[config.mk]
export PLATFORM = asap7
export DESIGN_NAME = fwd_ctrl
export DESIGN_NICKNAME = d
export VERILOG_FILES = /design/src/rtl/fwd_ctrl.sv
export SDC_FILE = /design/constraint.sdc
export NUM_CORES = 1
export LEC_CHECK = 0
export ABC_AREA = 1
export BUFFER_PORTS_ARGS = -buffer_cell BUFx2_ASAP7_75t_R
export CAP_MARGIN = 10
export CELL_PAD_IN_SITES_DETAIL_PLACEMENT = 2
export CELL_PAD_IN_SITES_GLOBAL_PLACEMENT = 2
export CORE_MARGIN = 1
export CORE_UTILIZATION = 36
export CORNER = TC
export DETAILED_ROUTE_END_ITERATION = 10
export PLACE_DENSITY_LB_ADDON = 0.1
export SLEW_MARGIN = 20
export SYNTH_ARGS = -nofsm -noshare
export SYNTH_HDL_FRONTEND = slang
export SYNTH_SLANG_ARGS = --single-unit
[constraint.sdc]
# times in ps, capacitances in fF
create_clock -name clk -period 310 [get_ports clk]
set_input_delay 15.5 -clock clk [delete_from_list [all_inputs] [get_ports clk]]
set_output_delay 15.5 -clock clk [all_outputs]
set_load 10 [all_outputs]
[src/rtl/fwd_ctrl.sv]
// Operand-forwarding and load-use hazard controller for the RV32I decode stage.
// Tracks in-flight destination registers and selects forwarding sources for rs1/rs2.
module fwd_ctrl #(
    parameter int FWD_DEPTH = 2,
    parameter int LOAD_LAT  = 1,
    parameter int CNT_W     = 16,
    localparam int SELW     = $clog2(FWD_DEPTH + 1)
) (
    input  logic             clk,
    input  logic             rst_n,
    input  logic [31:0]      dec_inst,
    input  logic             dec_valid,
    input  logic             hold,
    input  logic             flush,
    output logic [SELW-1:0]  fwd_sel_a,
    output logic [SELW-1:0]  fwd_sel_b,
    output logic             a_pc_sel,
    output logic             load_stall,
    output logic [CNT_W-1:0] stall_count
);

    localparam logic [6:0] OPC_LUI    = 7'b0110111;
    localparam logic [6:0] OPC_AUIPC  = 7'b0010111;
    localparam logic [6:0] OPC_JAL    = 7'b1101111;
    localparam logic [6:0] OPC_BRANCH = 7'b1100011;
    localparam logic [6:0] OPC_LOAD   = 7'b0000011;
    localparam logic [6:0] OPC_STORE  = 7'b0100011;
    localparam logic [6:0] OPC_OP     = 7'b0110011;

    logic [FWD_DEPTH-1:0]      v_q, v_d;
    logic [FWD_DEPTH-1:0][4:0] rd_q, rd_d;
    logic [FWD_DEPTH-1:0]      ld_q, ld_d;
    logic [CNT_W-1:0]          cnt_q, cnt_d;

    logic [6:0] opc;
    logic [4:0] rd, rs1, rs2;
    logic       has_rd, has_rs1, has_rs2, is_load;
    logic       use_a, use_b, stall_a, stall_b;
    logic       unused_bits;

    assign unused_bits = ^{dec_inst[31:25], dec_inst[14:12]};

    always_comb begin
        opc     = dec_inst[6:0];
        rd      = dec_inst[11:7];
        rs1     = dec_inst[19:15];
        rs2     = dec_inst[24:20];
        has_rd  = (opc != OPC_BRANCH) && (opc != OPC_STORE) && (rd != 5'd0);
        has_rs1 = (opc != OPC_LUI) && (opc != OPC_AUIPC) && (opc != OPC_JAL);
        has_rs2 = (opc == OPC_BRANCH) || (opc == OPC_STORE) || (opc == OPC_OP);
        is_load = (opc == OPC_LOAD);
        a_pc_sel = (opc == OPC_AUIPC) || (opc == OPC_JAL) || (opc == OPC_BRANCH);
        use_a   = dec_valid && has_rs1 && (rs1 != 5'd0);
        use_b   = dec_valid && has_rs2 && (rs2 != 5'd0);
    end

    // Scan oldest to youngest so the youngest matching producer overwrites older ones.
    always_comb begin
        fwd_sel_a = '0;
        fwd_sel_b = '0;
        stall_a   = 1'b0;
        stall_b   = 1'b0;
        for (int i = FWD_DEPTH - 1; i >= 0; i--) begin
            if (use_a && v_q[i] && (rd_q[i] == rs1)) begin
                fwd_sel_a = SELW'(i + 1);
                stall_a   = ld_q[i] && (i < LOAD_LAT);
            end
            if (use_b && v_q[i] && (rd_q[i] == rs2)) begin
                fwd_sel_b = SELW'(i + 1);
                stall_b   = ld_q[i] && (i < LOAD_LAT);
            end
        end
        load_stall = !flush && (stall_a || stall_b);
    end

    // A stalled decode enters the history as a bubble so the load ages each cycle.
    always_comb begin
        v_d   = v_q;
        rd_d  = rd_q;
        ld_d  = ld_q;
        cnt_d = cnt_q;
        if (flush) begin
            v_d = '0;
        end else if (!hold) begin
            for (int i = FWD_DEPTH - 1; i > 0; i--) begin
                v_d[i]  = v_q[i-1];
                rd_d[i] = rd_q[i-1];
                ld_d[i] = ld_q[i-1];
            end
            v_d[0]  = dec_valid && has_rd && !load_stall;
            rd_d[0] = rd;
            ld_d[0] = is_load;
        end
        if (load_stall && !hold && (cnt_q != {CNT_W{1'b1}})) begin
            cnt_d = cnt_q + 1'b1;
        end
    end

    always_ff @(posedge clk or negedge rst_n) begin
        if (!rst_n) begin
            v_q   <= '0;
            rd_q  <= '0;
            ld_q  <= '0;
            cnt_q <= '0;
        end else begin
            v_q   <= v_d;
            rd_q  <= rd_d;
            ld_q  <= ld_d;
            cnt_q <= cnt_d;
        end
    end

    assign stall_count = cnt_q;

endmodule

## Word-level counts from Yosys, hierarchy flattened

Cells that the tools add are included.

- Bits of input ports: 37
- Output and inout port bits: 22
- Word-level logic and storage cells: 66
- Bits in registers: 29

- Reduce and logical (&&, ||, !) cells: 33
- $add $sub $neg: 1
- Muxes and demuxes: 8
- Equal/unequal tests: 17
- Bitwise gates (word level): 2

Operators by type and width:

| cell | number |
|---|---|
| $logic_and 1x1->1 | 21 |
| $eq 5x5->1 | 4 |
| $add 16x1->16 const B | 1 |
| $ne 16x16->1 const B | 1 |
| $reduce_bool 5->1 | 3 |
| $eq 7x6->1 const B | 2 |
| $eq 7x7->1 const B | 2 |
| $ne 7x6->1 const B | 2 |
| $ne 7x7->1 const B | 2 |
| $mux 2 | 6 |
| $eq 7x2->1 const B | 1 |
| $eq 7x5->1 const B | 1 |
| $ne 7x5->1 const B | 1 |
| $logic_or 1x1->1 | 5 |
| $logic_not 1->1 | 3 |
| $mux 1 | 2 |
| $ne 2x1->1 const B | 1 |
| $not 1->1 | 2 |
| $reduce_and 2->1 | 1 |

## Logic depth before layout (Yosys ltp)

Gate-level depths: netlist of the first run.

- Word-level depth: 14
- Depth in mapped cells: 11
- Gate-level depth less buffers: 9

## Worst setup path after synthesis of the first run

No wires, ideal clock.

- Path type: register to register
- From: reg rd_q[2] in the netlist's numbering
- To: reg cnt_q[13] (netlist: stall_count[13])
- Data required time: 287.0 ps
- Stages on the path, launching flop included: 10
- Library setup time: 23.0 ps
- Arrival: 337.6 ps
- Clock period less this slack: 360.5 ps
- Path slack: -50.5 ps
- Path buffers: 1
- Path through: DFFASRHQNx1 -> XNOR2x1 -> NOR2x1 -> NAND3x2 -> NOR2x2 -> INVx3 -> AOI21x1 -> NAND2x2 -> BUFx12f -> OAI21x1

- Word-level cells in the longest chain between the ends: 7
- Elaborated cells on any way between the ends: 10
- Classes of those cells: eq/ne (2); mux (2); reduce/logical (6)

Ends and longest elaborated chain:

| item | RTL line | RTL |
|---|---|---|
| start: declaration | 31 | `logic [FWD_DEPTH-1:0][4:0] rd_q, rd_d;` |
| start signal: assignment | 107 | `rd_q <= rd_d;` |
| $eq 5x5->1, on equally long branches | 64, 68 |  |
| $logic_and 1x1->1, on equally long branches | 64, 68 |  |
| $mux 1, on equally long branches | 64, 68 |  |
| $logic_or 1x1->1 * | 73 | `load_stall = !flush && (stall_a \|\| stall_b);` |
| $logic_and 1x1->1 * | 73 |  |
| named net load_stall | 18 | `output logic load_stall,` |
| $logic_and 1x1->1 * (2 in series) | 94 | `if (load_stall && !hold && (cnt_q != {CNT_W{1'b1}})) begin` |
| end signal: assignment | 109 | `cnt_q <= cnt_d;` |
| end: declaration | 33 | `logic [CNT_W-1:0] cnt_q, cnt_d;` |

The timed path passes the listed nets; every way through them passes the cells marked *.
A chain may end at the register's enable or synchronous reset.

## Final worst setup path of the first run

- From: reg rd_q[0] in the netlist's numbering
- To: out fwd_sel_a[1]

- Word-level cells in the longest chain between the ends: 3

Ends and longest elaborated chain:

| item | RTL line | RTL |
|---|---|---|
| $eq 5x5->1 | 64 | `if (use_a && v_q[i] && (rd_q[i] == rs1)) begin` |
| $logic_and 1x1->1 | 64 |  |
| $mux 2 | 64 |  |
| end: declaration | 15 | `output logic [SELW-1:0] fwd_sel_a,` |

No other way between the ends.

==> results of run 1 <==
==> worst max-delay path: stages, from the launching register on <==
cell and delay [ps]:
DFFASRHQNx1 67, BUFx3 26, NOR2x1 13, NOR2x1 12
NAND2x1 19, NOR2x1 15, NAND2x1 17, AND5x1 42
BUFx6f 25
==> cell families (layout without fill, tap and decap cells) <==
kind of cell           Yosys count  count (layout)  synth area share, %
AO/OA/AOI/OAI                   58              58                 18.9
XOR/XNOR                        27              27                 12.7
buffers and inverters           42             132                 7.30
flip-flops                      29              29                 31.8
other                            1              29                0.127
AND/OR/NAND/NOR                 92              92                 29.2
==> cell type report <==
cell class | count | area [µm²] | area share [%]
clock buffer | 7 | 0.773 | 1.70
sequential | 29 | 11.0 | 24.3
multi-input combinational | 177 | 21.1 | 46.6
timing repair buffer | 88 | 7.35 | 16.2
clock inverter | 1 | 0.0875 | 0.193
tie | 29 | 1.27 | 2.80
tap | 70 | 2.04 | 4.50
inverter | 36 | 1.71 | 3.76
==> path summary, 6_finish.rpt <==
path                       cells after the start             from         endpoint  slack, ps
max                                            8          rd_q[0]     fwd_sel_a[1]          4
min                                            4            flush           v_q[0]          1
max reg2reg                                   12          rd_q[0]   stall_count[3]          6
min reg2reg                                    1  stall_count[15]  stall_count[15]         54
max in group asynchronous                      4            rst_n  stall_count[12]        228
min in group asynchronous                      3            rst_n   stall_count[9]          9
==> report_power, final <==
group / internal, W / switching [W]
logic: 0.0000407 / 0.0000429
clock network: 0.0000449 / 0.0000430
registers: 0.0000785 / 0.00000737
total: 0.000164 / 0.0000932
==> state kept, by name (all words and copies together), names as in the netlist <==
| name | flops |
|---|---|
| stall_count | 16 |
| rd_q | 10 |
| v_q | 2 |
| ld_q | 1 |
==> through the flow <==
stage	setup WS [ps]	hold WS [ps]
6_report	3.76	1.04
5_1_grt	-8.11	4.25
4_1_cts	-0.244	1.30
3_5_place_dp	13.7	41.6
3_3_place_gp	15.6	41.5
2_1_floorplan	-39.6	-5.66
==> metal layers <==
layer	up-vias	share of wire [%]	track usage (%)
M5	0	3.8	1.77
M2	1417	42	17.3
M7	-	0	0
M1	1002	-	-
M6	0	0	0
M3	85	50	14.4
M4	33	4.3	1.77
==> repair_timing <==
item,CTS,global route
gates resized for setup,8,5
setup endpoints to repair,3,19
pin swaps,8,18
setup buffers,6,6
hold buffers,13,0
hold endpoints to repair,34,0
cloned,0,0
==> placed cells by master (no fill, tap or decap), types with 2 or more instances in the layout <==
master / n
AND2x2: 5
AND3x1: 6
AND4x1: 2
AND5x1: 3
AO21x1: 11
AOI21x1: 5
BUFx10: 2
BUFx2: 61
BUFx3: 24
BUFx6f: 8
DFFASRHQNx1: 29
INVx1: 28
INVx2: 7
NAND2x1: 18
NAND2x2: 5
NAND3x1: 8
NAND3x2: 2
NOR2x1: 27
NOR2x2: 5
NOR3x1: 6
OAI21x1: 40
OR2x2: 2
OR4x1: 3
TIEHIx1: 29
XNOR2x1: 3
XOR2x2: 23
==> summary.md, run 1 <==
| Metric | Value |
|---|---|
| Outcome | `complete, no violations` |
| Total gr overflow | `0` |
| CP Launch Type | `flop` |
| Syn Area/Cell | `0.139 µm²` |
| RSZ-0062 raised after global routing | `true` |
| Final Hold Fails | `0` |
| M3 wire length | `394 µm` |
| Measured slew at the worst slew-check pin | `131 ps` |
| Synth top cells by count | `OAI21x1, DFFASRHQNx1, INVx1, NOR2x1, XOR2x2` |
| Share of cells above drive strength 1 | `40.1%` |
| Fin cells | `437` |
| Power per Cell Area | `5680 nW/µm²` |
| Fin area | `45.3 µm²` |
| Initial core utilization | `37.6%` |
| Setup TNS | `0 ps` |
| Area delta synth->final | `31.2%` |
| Total number of vias | `2537` |
| Seq/Total Area, Yosys | `31.8%` |
| Clock Tree Buf Depth | `2` |
| First-pass detailed-route iteration total | `3` |
| Yosys top cell by area | `DFFASRHQNx1` |
| DRT Wirelength | `785 µm` |
| H-tree depth | `2` |
| WP data required | `295 ps` |
| DRT iter0 DRCs | `34` |
| Async S/R FF share, synth | `100%` |
| Clock slew at reported path FFs | `33 ps` |
| Die Y-Extent | `11.8 µm` |
| ANT cells | `0` |
| # DRC | `0` |
| Top-count cell post-synth | `OAI21x1` |
| Placer Congestion | `0.516` |
| Critical Path AT | `291 ps` |
| Worst min path class | `in2reg` |
| Die width | `11.8 µm` |
| Worst skew pair latency | `51 ps` |
| Full die area | `139 µm²` |
| CTS buffer count | `5` |
| Crit. End Element | `primary output` |
| Global-route wire length before repair | `1280 µm` |
| Top Ports | `59` |
| WS Path Type | `reg2out` |
| Design Power | `0.000257 W` |
| Vias per cell | `5.81` |
| Max Freq | `3270 MHz` |
| Cells after synthesis | `249` |
| Count of different cell masters after synthesis | `31` |
| Largest net degree at the start of global routing | `28` |
| Mapped Area | `34.6 µm²` |
| Crit-path max FO | `2` |
| Final worst-path cycle share | `98.8%` |
| Final setup skew | `5.12 ps` |
| Synth warn | `1` |
| # fillers | `656` |
| Worst relative slew slack | `59.0%` |
| Gr usage total | `7.25%` |
| HPWL after detailed placement | `610 µm` |
| Final setup violating endpoints | `0` |
| Post-Place Cells | `404` |
| CTS root buffer | `BUFx2` |
| Max-Cap Viols | `0` |
| Port bufs | `48` |
| Sink Count | `29` |
| Fin util | `49.3%` |
| Remaining antenna violation count | `0` |
| Worst VDD drop | `1840 µV` |
| Top_reg_cell synth | `DFFASRHQNx1` |
| Synth top area cells | `DFFASRHQNx1, OAI21x1, XOR2x2, NOR2x1, NAND2x1` |
| # rows | `35` |
| #FFs+latches synth | `29` |
| Placed Area | `42.0 µm²` |
| CTS tree | `done` |
| Period minus WS final | `306 ps` |
| Leakage Power | `36.4 nW` |
| Core area | `91.9 µm²` |
| NumNets Final | `403` |
| Routed length per instance | `1.80 µm` |
| Slew Limit Fails | `0` |
| Post-synth top area share | `31.8%` |
| WL M2 | `326 µm` |
| Number of global-route vias before repair | `2614` |
| M4 wire length | `34 µm` |
Note: power is estimated with default switching activity, not from simulation.
==> run 2, diff against run 1 <==
--- a/config.mk
+++ b/config.mk
@@ -10,6 +10,7 @@
 export CAP_MARGIN = 10
 export CELL_PAD_IN_SITES_DETAIL_PLACEMENT = 2
 export CELL_PAD_IN_SITES_GLOBAL_PLACEMENT = 2
+export CORE_ASPECT_RATIO = 2
 export CORE_MARGIN = 1
 export CORE_UTILIZATION = 36
 export CORNER = TC
==> run 2 against run 1 <==
Compared with the run above:
- the flow now finishes with violations (setup timing)
- combinational power grew 2%
- flip-flop and latch count unchanged
- global-route usage is 0.47 points higher
- cell area is 0.39% higher
- sequential share of layout area shrank 0.093 points
- first-iteration DRC count decreased by 21%
- wire length up 4.8%
- critical path depth stayed put
- sequential power up 1%
- clock skew decreased by 1.8 ps
- total power rose by 1.3%
- largest power group unchanged
==> summary.md, run 2 (synthesized netlist as in run 1, its figures left out) <==
| Metric | Value |
|---|---|
| Outcome | `finished, violations left` |
| Failing checks | `setup timing` |
| Port bufs | `48 (unchanged)` |
| Most frequent cells in the layout | `BUFx2, OAI21x1, DFFASRHQNx1, TIEHIx1, INVx1` |
| Most common cell after layout, fill and taps aside | `BUFx2` |
| Switching power | `0.0000963 W (+3.3%)` |
| DRT iter0 DRCs | `27 (-21%)` |
| Routed length per instance | `1.79 µm (-0.18%)` |
| Max reg flops | `16 (unchanged)` |
| Die width | `8.93 µm (-24%)` |
| Placer Congestion | `0.522 (+1.2%)` |
| Leakage Power | `34.5 nW (-5.4%)` |
| Clock Tree Buf Depth | `2 (unchanged)` |
| Global-route wire length before repair | `1340 µm (+5.3%)` |
| WS Path Type | `reg2out` |
| DRT Wirelength | `823 µm (+4.8%)` |
| Total gr overflow | `0 (unchanged)` |
| Worst r2r dst | `stall_count[14]` |
| Int Pwr | `0.000164 W (+0.18%)` |
| CTS root buffer | `BUFx4` |
| Vias per cell | `5.53 (-4.7%)` |
| Top Ports | `59 (unchanged)` |
| Period minus WS final | `313 ps (+6.43 ps)` |
| Crit. End Element | `primary output` |
| Total number of vias | `2540 (+0.12%)` |
| Final Hold Fails | `0 (unchanged)` |
| Worst VDD drop | `1560 µV (-15%)` |
| Number of global-route vias before repair | `2687 (+2.8%)` |
| R2R depth | `11 (-1)` |
| Clk pwr share | `34.1% (about the same)` |
| Slew Limit Fails | `0 (unchanged)` |
| Worst hold slack | `0.556 ps (-0.481 ps)` |
| CTS buffer count | `5 (unchanged)` |
| Hold path cells | `4 (unchanged)` |
| Crit-path max FO | `5 (+3)` |
| Worst relative slew slack | `58.6% (-0.37 points)` |
| Sequential power share | `33.3% (about the same)` |
| Final setup skew | `3.35 ps (-1.76 ps)` |
| WP buf/inv | `2 (unchanged)` |
| WP data required | `295 ps (about the same)` |
| # DRC | `0 (unchanged)` |
| Critical Path AT | `297 ps (+6 ps)` |
| Crit-path cells | `BUFx6f, NOR2x2, NOR2x1, NAND2x2, NOR2x1, NAND2x1, AND5x1, BUFx6f` |
| Top Family by Delay on Critical Path | `simple AND/OR/NAND/NOR gates` |
| Worst slack, placed | `12.4 ps (-1.39 ps)` |
| Switching Share | `36.9% (+0.71 points)` |
| Full die area | `142 µm² (+1.7%)` |
| Largest net degree at the start of global routing | `30 (+7.1%)` |
| NumNets Final | `393 (-2.5%)` |
| Slowest stage delay, CP | `64 ps (-3 ps)` |
| Final worst-path cycle share | `101% (+2.1 points)` |
| Power per Cell Area | `5730 nW/µm² (+0.92%)` |
| Worst skew pair latency | `55 ps (+4 ps)` |
| ANT cells | `0 (unchanged)` |
| # rows | `51 (+46%)` |
| Worst path slowest cell | `DFFASRHQNx1` |
| Hold path start | `hold` |
| H-tree depth | `2 (unchanged)` |
| Share of cells above drive strength 1 | `39.2% (-0.84 points)` |
| CTS tree | `done` |
| HPWL after detailed placement | `631 µm (+3.4%)` |
| Area delta synth->final | `31.7%` |
| Fin util | `48.2% (-1.2 points)` |
| RSZ-0062 raised after global routing | `true` |
| Die Y-Extent | `15.9 µm (+34%)` |
| FF-to-FF setup slack | `16 ps (+10 ps)` |
| Max-Cap Viols | `0 (unchanged)` |
| Worst min path class | `in2reg` |
| CP Launch Type | `flop` |
| Remaining antenna violation count | `0 (unchanged)` |
| Sink Count | `29 (unchanged)` |
| Gr usage total | `7.72% (+0.47 points)` |
| Final WS setup | `-2.67 ps (-6.43 ps)` |
| First-pass detailed-route iteration total | `2 (-1)` |
| Reg-to-Reg Start | `rd_q[0]` |
| Measured slew at the worst slew-check pin | `132 ps (+1.19 ps)` |
| Combinational share of power | `32.6% (about the same)` |
| Core area | `94.4 µm² (+2.8%)` |
| Hold Path Sink | `stall_count[0]` |
| Final setup violating endpoints | `2 (+2)` |
| Initial core utilization | `36.6% (-1.0 points)` |
| Clock slew at reported path FFs | `21 ps (-12 ps)` |
| Design Power | `0.000261 W (+1.3%)` |
| Max Freq | `3200 MHz (-2.1%)` |
[run 2: cell types whose count changed in the layout (fill, tap and decap cells not counted), sizes merged]
cell,previous run,this run
INV,37,38
BUF,95,84
[run 2: area by class of cell]
type	count	area, µm²
Timing Repair Buffer	78	6.42
Clock buffer	6	0.714
Inverter	36	1.71
Fill cell	677	48.9
Tie cell	29	1.27
Clock inverter	2	0.146
Sequential cell	29	11.0
Multi-Input combinational cell	177	21.3
Tap cell	102	2.97
[run 2: through the flow]
stage | std cells | setup TNS [ps] | instance area [µm²]
6_report | 459 | -4.56 | 45.5
2_1_floorplan | 277 | -493 | 35.9
5_1_grt | 459 | -28.2 | 45.5
4_1_cts | 459 | -4.84 | 45.5
3_3_place_gp | 430 | 0 | 42.4
3_5_place_dp | 430 | 0 | 42.4
[run 2: metal layers]
metal | GRT usage (%) | wire, µm
M7 | 0 | 0
M6 | 0 | 0
M5 | 2.40 | 30
M4 | 2.47 | 41
M3 | 17.5 | 455
M2 | 14.8 | 295
[run 2: how the worst max path moves through the flow]
stage,startpoint,to,slack (ps),cells after the start
floorplan,rd_q[2],stall_count[13],-40,9
global placement,rd_q[1],stall_count[5],14,9
detailed placement,rd_q[1],stall_count[5],12,9
CTS,rd_q[2],load_stall,-3,8
global route,rd_q[2],fwd_sel_a[1],-15,7
finish,rd_q[3],fwd_sel_a[1],-3,8
[run 2: power groups by stage]
stage / logic, W / clock network [W] / registers, W
after floorplan: 0.0000558 / 0 / 0.0000879
after global placement: 0.0000712 / 0 / 0.0000910
after detailed placement: 0.0000725 / 0 / 0.0000912
after CTS: 0.0000850 / 0.0000901 / 0.0000870
after global routing: 0.0000891 / 0.0000947 / 0.0000875
final: 0.0000849 / 0.0000890 / 0.0000868
[run 2: repair_timing]
action,in CTS,in global routing
endpoints found under the hold margin,36,0
resized for setup,11,3
pin swaps,15,1
setup endpoints to repair,4,5
hold buffers,13,0
setup buffers,8,0
[run 2: worst reg2reg max path: stages, from the launching register on]
cell	delay, ps
DFFASRHQNx1	72
BUFx6f	28
NAND2x2	14
NAND2x2	12
NOR2x2	13
NAND3x2	14
NOR2x2	16
INVx3	9
AOI21x1	15
BUFx3	23
NAND2x2	32
OAI21x1	27
